$ cat src/rtl/axi_arb_pkg.sv
// Shared types and constants for the AXI write/read channel arbiters.
// Holds the arbiter state encoding, grant codes and the beat counter width helper.
package axi_arb_pkg;

  localparam int NUM_MASTERS = 2;

  typedef enum logic [1:0] {
    ST_IDLE = 2'd0,
    ST_AW   = 2'd1,
    ST_W    = 2'd2,
    ST_B    = 2'd3
  } arb_state_t;

  localparam logic [1:0] GRANT_NONE = 2'b00;
  localparam logic [1:0] GRANT_M0   = 2'b01;
  localparam logic [1:0] GRANT_M1   = 2'b10;

  // One extra bit so the counter can hold MAX_BEATS itself.
  function automatic int beat_w(input int max_beats);
    return $clog2(max_beats) + 1;
  endfunction

endpackage

$ cat src/rtl/axi_arb_pick.sv
// Two-input priority picker: one-hot grant from requests; ptr=0 favours m0 on a tie,
// ptr=1 favours m1. Also used by the read-channel arbiter.
module axi_arb_pick
  import axi_arb_pkg::*;
(
  input  logic [NUM_MASTERS-1:0] req,
  input  logic                   ptr,
  output logic [NUM_MASTERS-1:0] gnt
);

  always_comb begin
    gnt = GRANT_NONE;
    if (req[0] && (!req[1] || !ptr)) begin
      gnt = GRANT_M0;
    end else if (req[1]) begin
      gnt = GRANT_M1;
    end
  end

endmodule

$ cat src/rtl/axi_arbiter_w.sv
// Write-channel arbiter: shares one AW/W/B path between two masters, holding the grant
// from AW through WLAST to the B handshake. Macro AXI_ARB_RR_EN selects round-robin ties.
module axi_arbiter_w
  import axi_arb_pkg::*;
#(
  parameter int ID_WIDTH  = 8,
  parameter int MAX_BEATS = 256
) (
  input  logic                           ACLK,
  input  logic                           ARESET,
  input  logic                           m0_AWVALID,
  input  logic                           m1_AWVALID,
  output logic                           m0_AWREADY,
  output logic                           m1_AWREADY,
  input  logic [ID_WIDTH-1:0]            m0_AWID,
  input  logic [ID_WIDTH-1:0]            m1_AWID,
  input  logic                           m0_WVALID,
  input  logic                           m1_WVALID,
  input  logic                           m0_WLAST,
  input  logic                           m1_WLAST,
  output logic                           m0_WREADY,
  output logic                           m1_WREADY,
  output logic                           m0_BVALID,
  output logic                           m1_BVALID,
  input  logic                           m0_BREADY,
  input  logic                           m1_BREADY,
  output logic                           s_AWVALID,
  input  logic                           s_AWREADY,
  output logic                           s_WVALID,
  output logic                           s_WLAST,
  input  logic                           s_WREADY,
  input  logic                           s_BVALID,
  input  logic [ID_WIDTH-1:0]            s_BID,
  output logic                           s_BREADY,
  output logic [1:0]                     grant,
  output logic                           busy,
  output logic [beat_w(MAX_BEATS)-1:0]   beat_cnt
);

  localparam int BW = beat_w(MAX_BEATS);

  arb_state_t          state_q, state_d;
  logic [1:0]          grant_q, grant_d;
  logic                busy_q, busy_d;
  logic [BW-1:0]       beat_q, beat_d;
  logic [ID_WIDTH-1:0] awid_q, awid_d;
  logic [1:0]          pick_gnt;
  logic                pick_ptr;

`ifdef AXI_ARB_RR_EN
  logic ptr_q, ptr_d;
  assign pick_ptr = ptr_q;
`else
  assign pick_ptr = 1'b0;
`endif

  axi_arb_pick u_pick (
    .req ({m1_AWVALID, m0_AWVALID}),
    .ptr (pick_ptr),
    .gnt (pick_gnt)
  );

  logic in_aw, in_w, in_b, g0, g1;
  assign in_aw = (state_q == ST_AW);
  assign in_w  = (state_q == ST_W);
  assign in_b  = (state_q == ST_B);
  assign g0    = grant_q[0];
  assign g1    = grant_q[1];

  // All gating is from registered state, so no READY input reaches a VALID output.
  assign s_AWVALID  = in_aw & ((g0 & m0_AWVALID) | (g1 & m1_AWVALID));
  assign m0_AWREADY = in_aw & g0 & s_AWREADY;
  assign m1_AWREADY = in_aw & g1 & s_AWREADY;
  assign s_WVALID   = in_w & ((g0 & m0_WVALID) | (g1 & m1_WVALID));
  assign s_WLAST    = in_w & ((g0 & m0_WLAST) | (g1 & m1_WLAST));
  assign m0_WREADY  = in_w & g0 & s_WREADY;
  assign m1_WREADY  = in_w & g1 & s_WREADY;
  assign m0_BVALID  = in_b & g0 & s_BVALID;
  assign m1_BVALID  = in_b & g1 & s_BVALID;
  assign s_BREADY   = in_b & ((g0 & m0_BREADY) | (g1 & m1_BREADY));

  assign grant    = grant_q;
  assign busy     = busy_q;
  assign beat_cnt = beat_q;

  always_comb begin
    state_d = state_q;
    grant_d = grant_q;
    beat_d  = beat_q;
    awid_d  = awid_q;
`ifdef AXI_ARB_RR_EN
    ptr_d   = ptr_q;
`endif
    case (state_q)
      ST_IDLE: begin
        if (pick_gnt != GRANT_NONE) begin
          grant_d = pick_gnt;
          state_d = ST_AW;
        end
      end
      // A withdrawn AWVALID simply stalls here; the grant is kept.
      ST_AW: begin
        if (s_AWVALID && s_AWREADY) begin
          awid_d  = g1 ? m1_AWID : m0_AWID;
          state_d = ST_W;
        end
      end
      ST_W: begin
        if (s_WVALID && s_WREADY) begin
          if (beat_q != BW'(MAX_BEATS)) begin
            beat_d = beat_q + BW'(1);
          end
          if (s_WLAST) begin
            state_d = ST_B;
          end
        end
      end
      ST_B: begin
        if (s_BVALID && s_BREADY) begin
          state_d = ST_IDLE;
          grant_d = GRANT_NONE;
          beat_d  = '0;
`ifdef AXI_ARB_RR_EN
          ptr_d   = g0;
`endif
        end
      end
      default: begin
        state_d = ST_IDLE;
        grant_d = GRANT_NONE;
        beat_d  = '0;
      end
    endcase
    busy_d = (state_d != ST_IDLE);
  end

  always_ff @(posedge ACLK or posedge ARESET) begin
    if (ARESET) begin
      state_q <= ST_IDLE;
      grant_q <= GRANT_NONE;
      busy_q  <= 1'b0;
      beat_q  <= '0;
      awid_q  <= '0;
`ifdef AXI_ARB_RR_EN
      ptr_q   <= 1'b0;
`endif
    end else begin
      state_q <= state_d;
      grant_q <= grant_d;
      busy_q  <= busy_d;
      beat_q  <= beat_d;
      awid_q  <= awid_d;
`ifdef AXI_ARB_RR_EN
      ptr_q   <= ptr_d;
`endif
    end
  end

  // The returned BID must belong to the burst that owns the write path.
  a_bid_match : assert property (@(posedge ACLK) disable iff (ARESET)
    (in_b && s_BVALID) |-> (s_BID == awid_q));

endmodule

$ cat config.mk
export PLATFORM = ihp-sg13g2
export DESIGN_NAME = axi_arbiter_w
export DESIGN_NICKNAME = d
export VERILOG_FILES = /design/src/rtl/axi_arb_pkg.sv /design/src/rtl/axi_arb_pick.sv /design/src/rtl/axi_arbiter_w.sv
export SDC_FILE = /design/constraint.sdc
export NUM_CORES = 1
export LEC_CHECK = 0
export BUFFER_PORTS_ARGS = -buffer_cell sg13g2_buf_4
export CAP_MARGIN = 25
export CORE_UTILIZATION = 25
export CTS_BUF_LIST = sg13g2_buf_4 sg13g2_buf_8 sg13g2_buf_16
export CTS_CLUSTER_SIZE = 6
export DETAILED_ROUTE_END_ITERATION = 10
export GPL_ROUTABILITY_DRIVEN = 1
export HOLD_SLACK_MARGIN = 0.15
export PLACE_DENSITY = 0.48
export SETUP_SLACK_MARGIN = 0.2
export SLEW_MARGIN = 20
export SYNTH_ARGS = -nofsm -noshare
export SYNTH_HDL_FRONTEND = slang
export SYNTH_HIERARCHICAL = 1
export SYNTH_SLANG_ARGS = --single-unit
export TNS_END_PERCENT = 100
$ cat constraint.sdc
create_clock -name ACLK -period 1.3 [get_ports ACLK]
set_input_delay 0.065 -clock ACLK [delete_from_list [all_inputs] [get_ports ACLK]]
set_output_delay 0.065 -clock ACLK [all_outputs]
set_load 0.005 [all_outputs]
# Word level (Yosys, flattened, before mapping)
# Cells that the tools add are included.
# word_totals
wordCells	66
register_bits	14
# op_classes
n_reduce_logical	10
n_addsub	1
muxes	15
bitwise_logic	28
eq_ne	8
# op_table
operator	n
2-to-1 mux 9 bit	3
AND 1 bit	24
2-to-1 mux 2 bit	9
case mux 9 bit (2 select lines)	1
adder 9 x 1 -> 9 bit, second input constant	1
!= test 9 bit, second input constant	1
case mux 2 bit (4 select lines)	1
nonzero test 2 bit	4
!= test 2 x 1 -> 1 bit, second input constant	3
equality test 2 bit, second input constant	2
bitwise OR 1 bit	4
case mux 2 bit (2 select lines)	1
AND reduction 4 bit	1
logical AND 1 bit	3
AND reduction 3 bit	1
equality test 2 x 1 -> 1 bit, second input constant	1
logical NOT 2 bit	1
!= test 2 bit, second input constant	1

# Longest topological paths before layout
# Gate-level depths: netlist of run 1.
# depth
ltp_word	7
ltp_mapped	6

# Modules after synthesis
# Netlist of run 1, hierarchy kept.
# by_module_without_submodules
mod	n_inst	cells_each	seq_area_each_um2	area_per_inst_um2
axi_arbiter_w	1	109	685.8	1583.8
axi_arb_pick	1	4	0.0	32.7

# Least setup slack after synthesis of run 1
# OpenSTA, ideal clock, no wires.
# synth_timing
path_kind	reg-to-reg
start	reg grant_q[0] (netlist: grant[0])
end	reg beat_q[8] (netlist: beat_cnt[8])
stages_incl_launch_ff	6
arrival_time_ns	0.846
setup_slack_ns	0.330
path_buffers	1
t_required_ns	1.176
path_cell_list	dfrbpq_1 a22oi_1 buf_1 nor4_2 nand4_1 a21oi_1
# synth_between
elab_chain_cells	6
# synth_rtl
element	line	source
start: declaration	axi_arbiter_w.sv:43	logic [1:0] grant_q, grant_d;
start signal: assignment	axi_arbiter_w.sv:149	grant_q <= grant_d;
AND 1 bit (on tied branches)	axi_arbiter_w.sv:74, axi_arbiter_w.sv:80	
bitwise OR 1 bit (on tied branches)	axi_arbiter_w.sv:74, axi_arbiter_w.sv:80	
AND 1 bit (on tied branches)	axi_arbiter_w.sv:74, axi_arbiter_w.sv:80	
logical AND 1 bit (on tied branches)	axi_arbiter_w.sv:109, axi_arbiter_w.sv:119	
!= test 2 x 1 -> 1 bit (no line)	n/a	
AND reduction 4 bit (no line) (*)	n/a	
end signal: assignment	axi_arbiter_w.sv:151	beat_q <= beat_d;
end: declaration	axi_arbiter_w.sv:45	logic [BW-1:0] beat_q, beat_d;
# Every way passes the cells marked *; elsewhere a longest branch is shown, timed or not.
# A chain may end at the register's enable or synchronous reset.

# Worst setup path after layout of run 1
# layout_timing
start	reg beat_q[4] (netlist: beat_cnt[4])
end	reg beat_q[8] (netlist: beat_cnt[8])
# layout_between
elab_chain_cells	4
# layout_rtl
element	line	source
adder 9 x 1 -> 9 bit	axi_arbiter_w.sv:111	beat_d = beat_q + BW'(1);
2-to-1 mux 9 bit	axi_arbiter_w.sv:110	if (beat_q != BW'(MAX_BEATS)) begin
2-to-1 mux 9 bit	axi_arbiter_w.sv:109	if (s_WVALID && s_WREADY) begin
case mux 9 bit (2 select lines)	axi_arbiter_w.sv:94	case (state_q)
# Several ways; a longest one is shown, not always the timed one. The select of a mux whose other input is x is not followed.

==> impl_metrics.env, run 1 <==
export IMPL_critPathCaptureType="flip-flop"
export IMPL_first_pass_iters=4
export IMPL_yosysWarnings=4
export IMPL_status="completed"
export IMPL_p_leak_nw=247
export IMPL_wirelength_um=3860
export IMPL_tap_cell_count=0
export IMPL_p_total_mw=1.72
export IMPL_overflow=0
export IMPL_fanout_violations=0
export IMPL_area_growth_synth_to_final_pct=38.2
export IMPL_grt_pass1_wl_um=6180
export IMPL_die_w_um=115
export IMPL_cp_max_fo=5
export IMPL_synth_avg_cell_area_um2=14.3
export IMPL_grt_pass1_vias=938
export IMPL_finish_utilization_pct=37.1
export IMPL_synth_area_mux_share_pct=2.24
export IMPL_fin_crit_ns=1.00
export IMPL_yosysTopAreaCellShare_pct=42.4
export IMPL_syn_area_um2=1620
export IMPL_clk_latency_ns=0.18
export IMPL_crit_family="simple AND/OR/NAND/NOR gates"
export IMPL_relSlewSlack_pct=91.5
export IMPL_io_pins=59
export IMPL_hpwl_um=3140
export IMPL_remaining_drc_errors=0
export IMPL_powerDensity_nw_per_um2=771
export IMPL_timing_setup_tns_ns=0
export IMPL_grt_max_degree=9
export IMPL_max_vdd_ir_drop_mv=3.92
export IMPL_clock_tree_root_cell="buf_4"
export IMPL_cts_buffers=3
export IMPL_ctsHtreeMaxLevel=1
export IMPL_finalMaxSlewViolations=0
export IMPL_critPathMaxStageDelay_ns=0.25
export IMPL_ys_ff_latch=14
export IMPL_rsz0062_at_grt="no"
export IMPL_clock_tree_buffer_depth=2
export IMPL_antenna_cells=0
export IMPL_min_from="m1_WLAST"
export IMPL_synthSimpleGateAreaFrac_pct=31.8
export IMPL_fin_nets=199
export IMPL_setup_viol=0
export IMPL_row_count=20
export IMPL_vias_per_cell=5.66
export IMPL_place_congestion=0.532
export IMPL_drv_cap=0
export IMPL_synth_comb_area_leader="simple AND/OR/NAND/NOR gates"
export IMPL_fin_crit_sh_pct=77.2
export IMPL_critPathSlowestCell="nor4_2"
export IMPL_drtIter0Drc=61
export IMPL_dieArea_um2=13300
export IMPL_required_ns=1.35
export IMPL_vias=906
export IMPL_synth_compound_area_share_pct=12.3
export IMPL_cts_tree="built"
export IMPL_wl_per_cell_um=24.1
export IMPL_hp_class="in2reg"
export IMPL_grt_use_total_pct=4.06
export IMPL_path_buf_inv=0
export IMPL_hold_viol_final=0
export IMPL_cts_clk_slew_worst_paths_ns=0.05
export IMPL_cp_start_kind="flip-flop"
export IMPL_synthTopCellsByArea="dfrbpq_1, nor2_1, nand2_1"
export IMPL_core_area_um2=6020
export IMPL_synth_cell_type_count=27
export IMPL_syn_inst=113
export IMPL_fp_dieH_um=115
export IMPL_drive_above_1_share_pct=31.3
export IMPL_initial_core_util_pct=26.8
export IMPL_yosys_area_share_xor_xnor_pct=3.59
export IMPL_crit_chain="nand4_1, nor4_2, nand4_1, a21oi_1"
export IMPL_fmax_mhz=996
export IMPL_cts_num_sinks=14
export IMPL_r2r_start="beat_cnt[4]$_DFFE_PP0P_"
export IMPL_skew_ns=0.00455
export IMPL_crit_arrival_ns=1.05
export IMPL_synth_top_cell_by_area="dfrbpq_1"
export IMPL_drt_antenna_violating_nets=0
export IMPL_cpMostUsedCell="nand4_1"
export IMPL_antenna_found_initial=0
export IMPL_seq_area_frac_synth_pct=42.4
export IMPL_worstMarginPinSlew_ns=0.214
export IMPL_numPortBuffers=34
export IMPL_worstSetupPathType="reg2reg"
export IMPL_startpoint="beat_cnt[4]$_DFFE_PP0P_"
## stage by stage
stage / hold WS (ns) / instances / setup WS [ns] / cell area (µm²)
after floorplan: 0.200 / 114 / 0.330 / 1620
after global placement: 0.288 / 154 / 0.228 / 2140
after detailed placement: 0.289 / 154 / 0.212 / 2140
after CTS: 0.210 / 158 / 0.203 / 2200
after global routing: 0.254 / 160 / 0.185 / 2230
final: 0.202 / 160 / 0.296 / 2230
## power by group
part	switching, mW	internal [mW]
sequential	0.0918	0.757
combinational	0.326	0.377
clock	0.0846	0.0851
## sequential cells by signal (all words and copies together) (netlist names)
name / count
beat_cnt: 9
busy: 1
state_q: 2
grant: 2
## cells by family (layout without fill, tap and decap cells)
logic type | after synthesis | after routing
flip-flops | 14 | 14
multiplexers | 2 | 2
AND/OR/NAND/NOR | 58 | 58
XOR/XNOR | 4 | 4
other | 1 | 2
AO/OA/AOI/OAI | 19 | 19
buffers and inverters | 15 | 61
## placed cells by master (no fill, tap or decap), types with 3 or more instances in the layout
cell type and count:
nor3_1 8, inv_1 10, nor2_1 17, buf_1 8, nand3_1 4, a22oi_1 4, nand4_1 3, dfrbpq_2 6
dfrbpq_1 8, buf_2 5, o21ai_1 5, nand2_1 9, and2_1 3, buf_4 37, a21oi_1 5, nor4_1 3
xnor2_1 4, a21o_1 4, nand2b_1 5
## cell type report
type,count,area [µm²]
fill,412,3790
multi-input combinational,83,811
sequential,14,697
timing repair buffer,48,613
inverter,10,54.4
clock buffer,3,43.5
tie,2,14.5
## synthesized netlist by cell type
cell and count:
o21ai_1 5, buf_4 1, a221oi_1 1, nand3b_1 1
and2_1 3, buf_2 1, a21oi_1 5, nand3_1 4
dfrbpq_1 14, tielo 1, nand2b_1 5, xnor2_1 4
nor3_1 8, mux2_1 2, nor4_2 1, or4_1 1
nand4_1 3, or3_1 1, inv_1 10, nor2_1 17
a21o_1 4, buf_1 2, nor4_1 3, buf_8 1
nor2b_1 1, a22oi_1 4, nand2_1 10
## per-layer routing
metal,track usage (%),wire length (µm),up-vias
Metal3,6.71,1820,11
Metal1,-,-,488
Metal5,0,48,-
Metal4,0,64,2
Metal2,9.91,1930,405
## worst min-delay path: cells and delay by family
family / cells / cell delay (ns)
buf+inv: 1 / 0.06
simple gates: 3 / 0.16
compound gates: 1 / 0.06
## path summary, 6_finish.rpt
path                                           end  slack [ns]  depth (start not counted)
max reg2reg                beat_cnt[8]$_DFFE_PP0P_        0.30                          4
min in group asynchronous     grant[0]$_DFFE_PP0P_        0.24                          2
max                        beat_cnt[8]$_DFFE_PP0P_        0.30                          4
min reg2reg                beat_cnt[5]$_DFFE_PP0P_        0.34                          2
min                           state_q[0]$_DFF_PP0_        0.20                          5
max in group asynchronous  beat_cnt[7]$_DFFE_PP0P_        0.85                          3
## timing repair
action | CTS | global route
setup buffers | 0 | 2
resized for setup | 0 | 11
hold buffers | 1 | 0
setup endpoints to repair | 0 | 17
hold endpoints to repair | 2 | 0
No activity file was read; power rests on OpenSTA's default activity.
==> run 2, diff against run 1 <==
--- a/config.mk
+++ b/config.mk
@@ -13,7 +13,7 @@
 export DETAILED_ROUTE_END_ITERATION = 10
 export GPL_ROUTABILITY_DRIVEN = 1
 export HOLD_SLACK_MARGIN = 0.15
-export PLACE_DENSITY = 0.48
+export PLACE_DENSITY = 0.5
 export SETUP_SLACK_MARGIN = 0.2
 export SLEW_MARGIN = 20
 export SYNTH_ARGS = -nofsm -noshare
==> constraint.sdc (replaced) <==
create_clock -name ACLK -period 0.8 [get_ports ACLK]
set_input_delay 0.04 -clock ACLK [delete_from_list [all_inputs] [get_ports ACLK]]
set_output_delay 0.04 -clock ACLK [all_outputs]
set_load 0.005 [all_outputs]
==> run 2 against run 1 <==
  * The run now ends with setup timing unresolved
  * Core utilization rose by 12 points
  * Die area did not move
  * Worst setup slack got worse by 0.43 ns
  * Largest cell class is now buffers
  * Largest power group is now combinational cells
==> impl_metrics.env, run 2 (same netlist as run 1, synthesis figures left out) <==
export IMPL_status="complete, but fails checks"
export IMPL_failed_checks="setup timing"
export IMPL_worstMarginPinSlew_ns=0.215
export IMPL_wl_metal3_um=1590
export IMPL_fin_crit_sh_pct=116
export IMPL_first_pass_iters=4
export IMPL_drv_cap=0
export IMPL_grt_pass1_wl_um=6520
export IMPL_powerDensity_nw_per_um2=1280
export IMPL_initial_core_util_pct=26.8
export IMPL_dieArea_um2=13300
export IMPL_cts_buffers=3
export IMPL_skew_ns=0.00252
export IMPL_die_w_um=115
export IMPL_drtIter0Drc=40
export IMPL_numPortBuffers=34
export IMPL_hp_class="in2reg"
export IMPL_fp_dieH_um=115
export IMPL_ctsHtreeMaxLevel=1
export IMPL_detailedPlace_worstSlack_ns=-0.109
export IMPL_vias=1090
export IMPL_fin_ws_ns=-0.132
export IMPL_dr_wl_metal4_um=135
export IMPL_tap_cell_count=0
export IMPL_setup_viol=24
export IMPL_hold_depth=3
export IMPL_wl_metal2_um=2810
export IMPL_crit_arrival_ns=1.00
export IMPL_core_area_um2=6020
export IMPL_vias_per_cell=5.22
export IMPL_r2r_setup_slack_ns=-0.13
export IMPL_rsz0062_at_grt="yes"
export IMPL_clock_tree_buffer_depth=2
export IMPL_critPathCaptureType="flip-flop"
export IMPL_overflow=0
export IMPL_grt_pass1_vias=1050
export IMPL_layoutNonFillerInstCount=209
export IMPL_row_count=20
export IMPL_worstSetupPathType="reg2reg"
export IMPL_timing_setup_tns_ns=-2.26
export IMPL_fmax_mhz=1070
export IMPL_clock_tree_root_cell="buf_4"
export IMPL_wl_per_cell_um=21.7
export IMPL_remaining_drc_errors=0
export IMPL_drive_above_1_share_pct=44.5
export IMPL_required_ns=0.87
export IMPL_cts_clk_slew_worst_paths_ns=0.05
export IMPL_largest_reg_flops=9
export IMPL_cts_tree="built"
export IMPL_drt_antenna_violating_nets=0
export IMPL_antenna_found_initial=0
export IMPL_reg2reg_depth=5
export IMPL_place_congestion=0.449
export IMPL_hold_viol_final=0
export IMPL_p_leak_nw=217
export IMPL_cp_max_fo=8
export IMPL_final_cell_mix="buf_1, buf_4, buf_8"
export IMPL_fin_nets=247
export IMPL_fanout_violations=0
export IMPL_clk_latency_ns=0.18
export IMPL_area_growth_synth_to_final_pct=84.5
export IMPL_dp_cells=187
export IMPL_mostFrequentLayoutCell="buf_1"
export IMPL_nFillCells=365
export IMPL_grt_max_degree=9
export IMPL_wirelength_um=4540
export IMPL_fin_crit_ns=0.932
export IMPL_io_pins=59
export IMPL_antenna_cells=0
export IMPL_cp_start_kind="flip-flop"
export IMPL_p_total_mw=3.82
export IMPL_cts_num_sinks=14
export IMPL_grt_use_total_pct=4.27
export IMPL_hpwl_um=3460
export IMPL_relSlewSlack_pct=91.4
export IMPL_finalMaxSlewViolations=0
export IMPL_max_vdd_ir_drop_mv=8.89
run 2: changes by cell type in the layout (fill, tap and decap cells not counted), sizes merged:
cell         previous run  this run
dlygate4sd3             1         0
buf                    50        99
inv                    10        11
run 2: metrics by stage:
stage,instance area [µm²],utilization [%],hold slack [ns]
2_1_floorplan,1640,-,0.150
3_3_place_gp,2420,40.1,0.278
3_5_place_dp,2420,40.1,0.272
4_1_cts,2670,44.4,0.111
5_1_grt,2980,49.5,0.120
6_report,2980,49.5,0.119
run 2: final timing paths:
kind	to	start
worst min register to register	beat_cnt[8]$_DFFE_PP0P_	beat_cnt[7]$_DFFE_PP0P_
worst min-delay path	grant[0]$_DFFE_PP0P_	s_BVALID
min in group asynchronous	beat_cnt[6]$_DFFE_PP0P_	ARESET
worst max-delay path	beat_cnt[5]$_DFFE_PP0P_	grant[0]$_DFFE_PP0P_
max in group asynchronous	state_q[0]$_DFF_PP0_	ARESET
worst max register to register	beat_cnt[5]$_DFFE_PP0P_	grant[0]$_DFFE_PP0P_
run 2: final cells by class:
class                   count  area [µm²]  area share, %
clock buffers               3        43.5           1.46
tie cells                   2        14.5          0.487
flip-flops and latches     14         700           23.5
inverters                  10        56.2           1.89
repair buffers             96        1270           42.7
clock inverters             1        5.44          0.182
multi-input cells          83         889           29.8
run 2: routing by layer:
metal	vias up	global-route usage, %	share of wire, %
Metal1	590	-	-
Metal2	478	12.0	62
Metal3	22	5.89	35
Metal4	0	0	3.0
Metal5	-	0	0
run 2: power by group:
group          switching [mW]  internal (mW)
Sequential             0.0945           1.24
Combinational           0.871           1.33
Clock                   0.149          0.142
run 2: critical path: stages, from the launching register on:
cell and delay, ns:
dfrbpq_2 0.21, a22oi_1 0.08, buf_4 0.11, nor4_1 0.22, xnor2_1 0.15, nor2_1 0.05
run 2: timing repair:
item / in CTS / in global routing
endpoints found under the hold margin: 2 / 1
resized for setup: 38 / 31
setup endpoints to repair: 35 / 35
cloned: 0 / 0
setup buffers: 4 / 14
pin swaps: 4 / 12
==> run 3, diff against run 2 <==
--- a/config.mk
+++ b/config.mk
@@ -13,6 +13,7 @@
 export DETAILED_ROUTE_END_ITERATION = 10
 export GPL_ROUTABILITY_DRIVEN = 1
 export HOLD_SLACK_MARGIN = 0.15
+export MAX_ROUTING_LAYER = Metal4
 export PLACE_DENSITY = 0.5
 export SETUP_SLACK_MARGIN = 0.2
 export SLEW_MARGIN = 20
==> run 3 against run 2 <==
  * Highest routed layer unchanged
  * Critical path type unchanged
  * Routed wire length down 0.22%
  * Power about the same
  * Critical endpoint is now beat_cnt[7]$_DFFE_PP0P_
  * Register-to-register slack is essentially flat
  * Final area did not move
  * Sequential power hardly changed
  * The flow still finishes with violations (setup timing)
==> impl_metrics.env, run 3 (same netlist as run 1, synthesis figures left out) <==
export IMPL_status="complete, but fails checks"
export IMPL_failed_checks="setup timing"
export IMPL_grt_max_degree=9
export IMPL_antenna_cells=0
export IMPL_core_area_um2=6020
export IMPL_crit_arrival_ns=0.99
export IMPL_reg2reg_depth=5
export IMPL_r2r_setup_slack_ns=-0.13
export IMPL_finalMaxSlewViolations=0
export IMPL_first_pass_iters=4
export IMPL_final_cell_mix="buf_1, buf_4, buf_8"
export IMPL_wl_per_cell_um=21.7
export IMPL_fin_nets=247
export IMPL_powerDensity_nw_per_um2=1280
export IMPL_critPathCaptureType="flip-flop"
export IMPL_wirelength_um=4530
export IMPL_p_total_mw=3.83
export IMPL_row_count=20
export IMPL_hold_depth=3
export IMPL_area_growth_synth_to_final_pct=84.5
export IMPL_cp_start_kind="flip-flop"
export IMPL_cts_tree="built"
export IMPL_grt_pass1_vias=1059
export IMPL_largest_reg_flops=9
export IMPL_fin_crit_ns=0.932
export IMPL_clock_tree_root_cell="buf_4"
export IMPL_relSlewSlack_pct=91.6
export IMPL_cp_max_fo=8
export IMPL_whs_endpoint="grant[0]$_DFFE_PP0P_"
export IMPL_cts_clk_slew_worst_paths_ns=0.05
export IMPL_min_from="s_BVALID"
export IMPL_io_pins=59
export IMPL_setup_viol=24
export IMPL_nFillCells=365
export IMPL_grt_pass1_wl_um=6530
export IMPL_drv_cap=0
export IMPL_fin_ws_ns=-0.132
export IMPL_hp_class="in2reg"
export IMPL_wl_metal2_um=2850
export IMPL_vias_per_cell=5.18
export IMPL_cts_buffers=3
export IMPL_wl_metal3_um=1580
export IMPL_p_leak_nw=217
export IMPL_skew_ns=0.00326
export IMPL_mostFrequentLayoutCell="buf_1"
export IMPL_vias=1083
export IMPL_rsz0062_at_grt="yes"
export IMPL_finish_utilization_pct=49.5
export IMPL_numPortBuffers=34
export IMPL_drive_above_1_share_pct=44.5
export IMPL_clock_tree_buffer_depth=2
export IMPL_dr_wl_metal4_um=98
export IMPL_dieArea_um2=13300
export IMPL_remaining_drc_errors=0
export IMPL_fmax_mhz=1070
export IMPL_cts_num_sinks=14
export IMPL_hold_viol_final=0
export IMPL_fin_crit_sh_pct=116
export IMPL_die_w_um=115
export IMPL_worstSetupPathType="reg2reg"
export IMPL_overflow=0
export IMPL_antenna_found_initial=0
export IMPL_max_vdd_ir_drop_mv=9.00
export IMPL_ctsHtreeMaxLevel=1
export IMPL_reg2reg_to="beat_cnt[7]$_DFFE_PP0P_"
export IMPL_drt_antenna_violating_nets=0
export IMPL_fp_dieH_um=115
export IMPL_hpwl_um=3460
export IMPL_fanout_violations=0
export IMPL_initial_core_util_pct=26.8
export IMPL_clk_latency_ns=0.18
export IMPL_tap_cell_count=0
export IMPL_grt_use_total_pct=5.95
export IMPL_drtIter0Drc=40
export IMPL_required_ns=0.86
export IMPL_r2r_start="grant[0]$_DFFE_PP0P_"
export IMPL_worstMarginPinSlew_ns=0.211
export IMPL_place_congestion=0.551
run 3: cell counts in the layout (fill, tap and decap cells not counted):
No cell type changed its count.
run 3: routing by layer:
layer | track usage, % | vias up | part of all wire, %
Metal1 | - | 590 | -
Metal2 | 12.0 | 472 | 63
Metal3 | 5.89 | 21 | 35
Metal4 | 0 | 0 | 2.2
Metal5 | - | - | 0
run 3: critical path: stages, from the launching register on:
cell,delay [ns]
dfrbpq_2,0.21
a22oi_1,0.08
buf_4,0.11
nor4_2,0.20
nand3_1,0.12
a21oi_1,0.09
run 3: worst max-delay path by stage:
| stage | end | start | cells after the start | slack (ns) |
|---|---|---|---|---|
| 6_report | beat_cnt[7]$_DFFE_PP0P_ | grant[0]$_DFFE_PP0P_ | 5 | -0.13 |
| 5_1_grt | beat_cnt[8]$_DFFE_PP0P_ | grant[0]$_DFFE_PP0P_ | 5 | -0.20 |
| 4_1_cts | beat_cnt[7]$_DFFE_PP0P_ | state_q[0]$_DFF_PP0_ | 5 | -0.12 |
| 3_5_place_dp | beat_cnt[7]$_DFFE_PP0P_ | state_q[1]$_DFF_PP0_ | 5 | -0.11 |
| 3_3_place_gp | busy$_DFF_PP0_ | state_q[0]$_DFF_PP0_ | 6 | -0.10 |
| 2_1_floorplan | beat_cnt[8]$_DFFE_PP0P_ | state_q[0]$_DFF_PP0_ | 6 | -0.13 |
run 3: stage by stage:
stage / hold slack [ns] / std cells / setup TNS [ns] / setup WS, ns / cell area (µm²)
6_report: 0.121 / 209 / -2.31 / -0.132 / 2980
5_1_grt: 0.120 / 209 / -3.60 / -0.201 / 2980
4_1_cts: 0.111 / 195 / -2.18 / -0.121 / 2670
3_5_place_dp: 0.272 / 187 / -1.16 / -0.109 / 2420
3_3_place_gp: 0.278 / 187 / -1.11 / -0.100 / 2420
2_1_floorplan: 0.150 / 114 / -0.787 / -0.130 / 1640
run 3: area by class of cell:
class	instances	area, µm²	area share [%]
multi-input cells	83	889	29.8
clock buffers	3	43.5	1.46
inverters	10	56.2	1.89
clock inverters	1	5.44	0.182
tie cells	2	14.5	0.487
flip-flops and latches	14	700	23.5
repair buffers	96	1270	42.7
run 3: timing repair:
| item | in CTS | in global routing |
|---|---|---|
| setup buffers | 4 | 14 |
| setup endpoints to repair | 35 | 35 |
| hold endpoints to repair | 2 | 1 |
| gates resized for setup | 38 | 31 |
| pin swaps | 4 | 12 |
run 3: power by group:
part / internal [mW] / switching [mW]
logic: 1.33 / 0.871
registers: 1.24 / 0.0937
clock network: 0.142 / 0.151
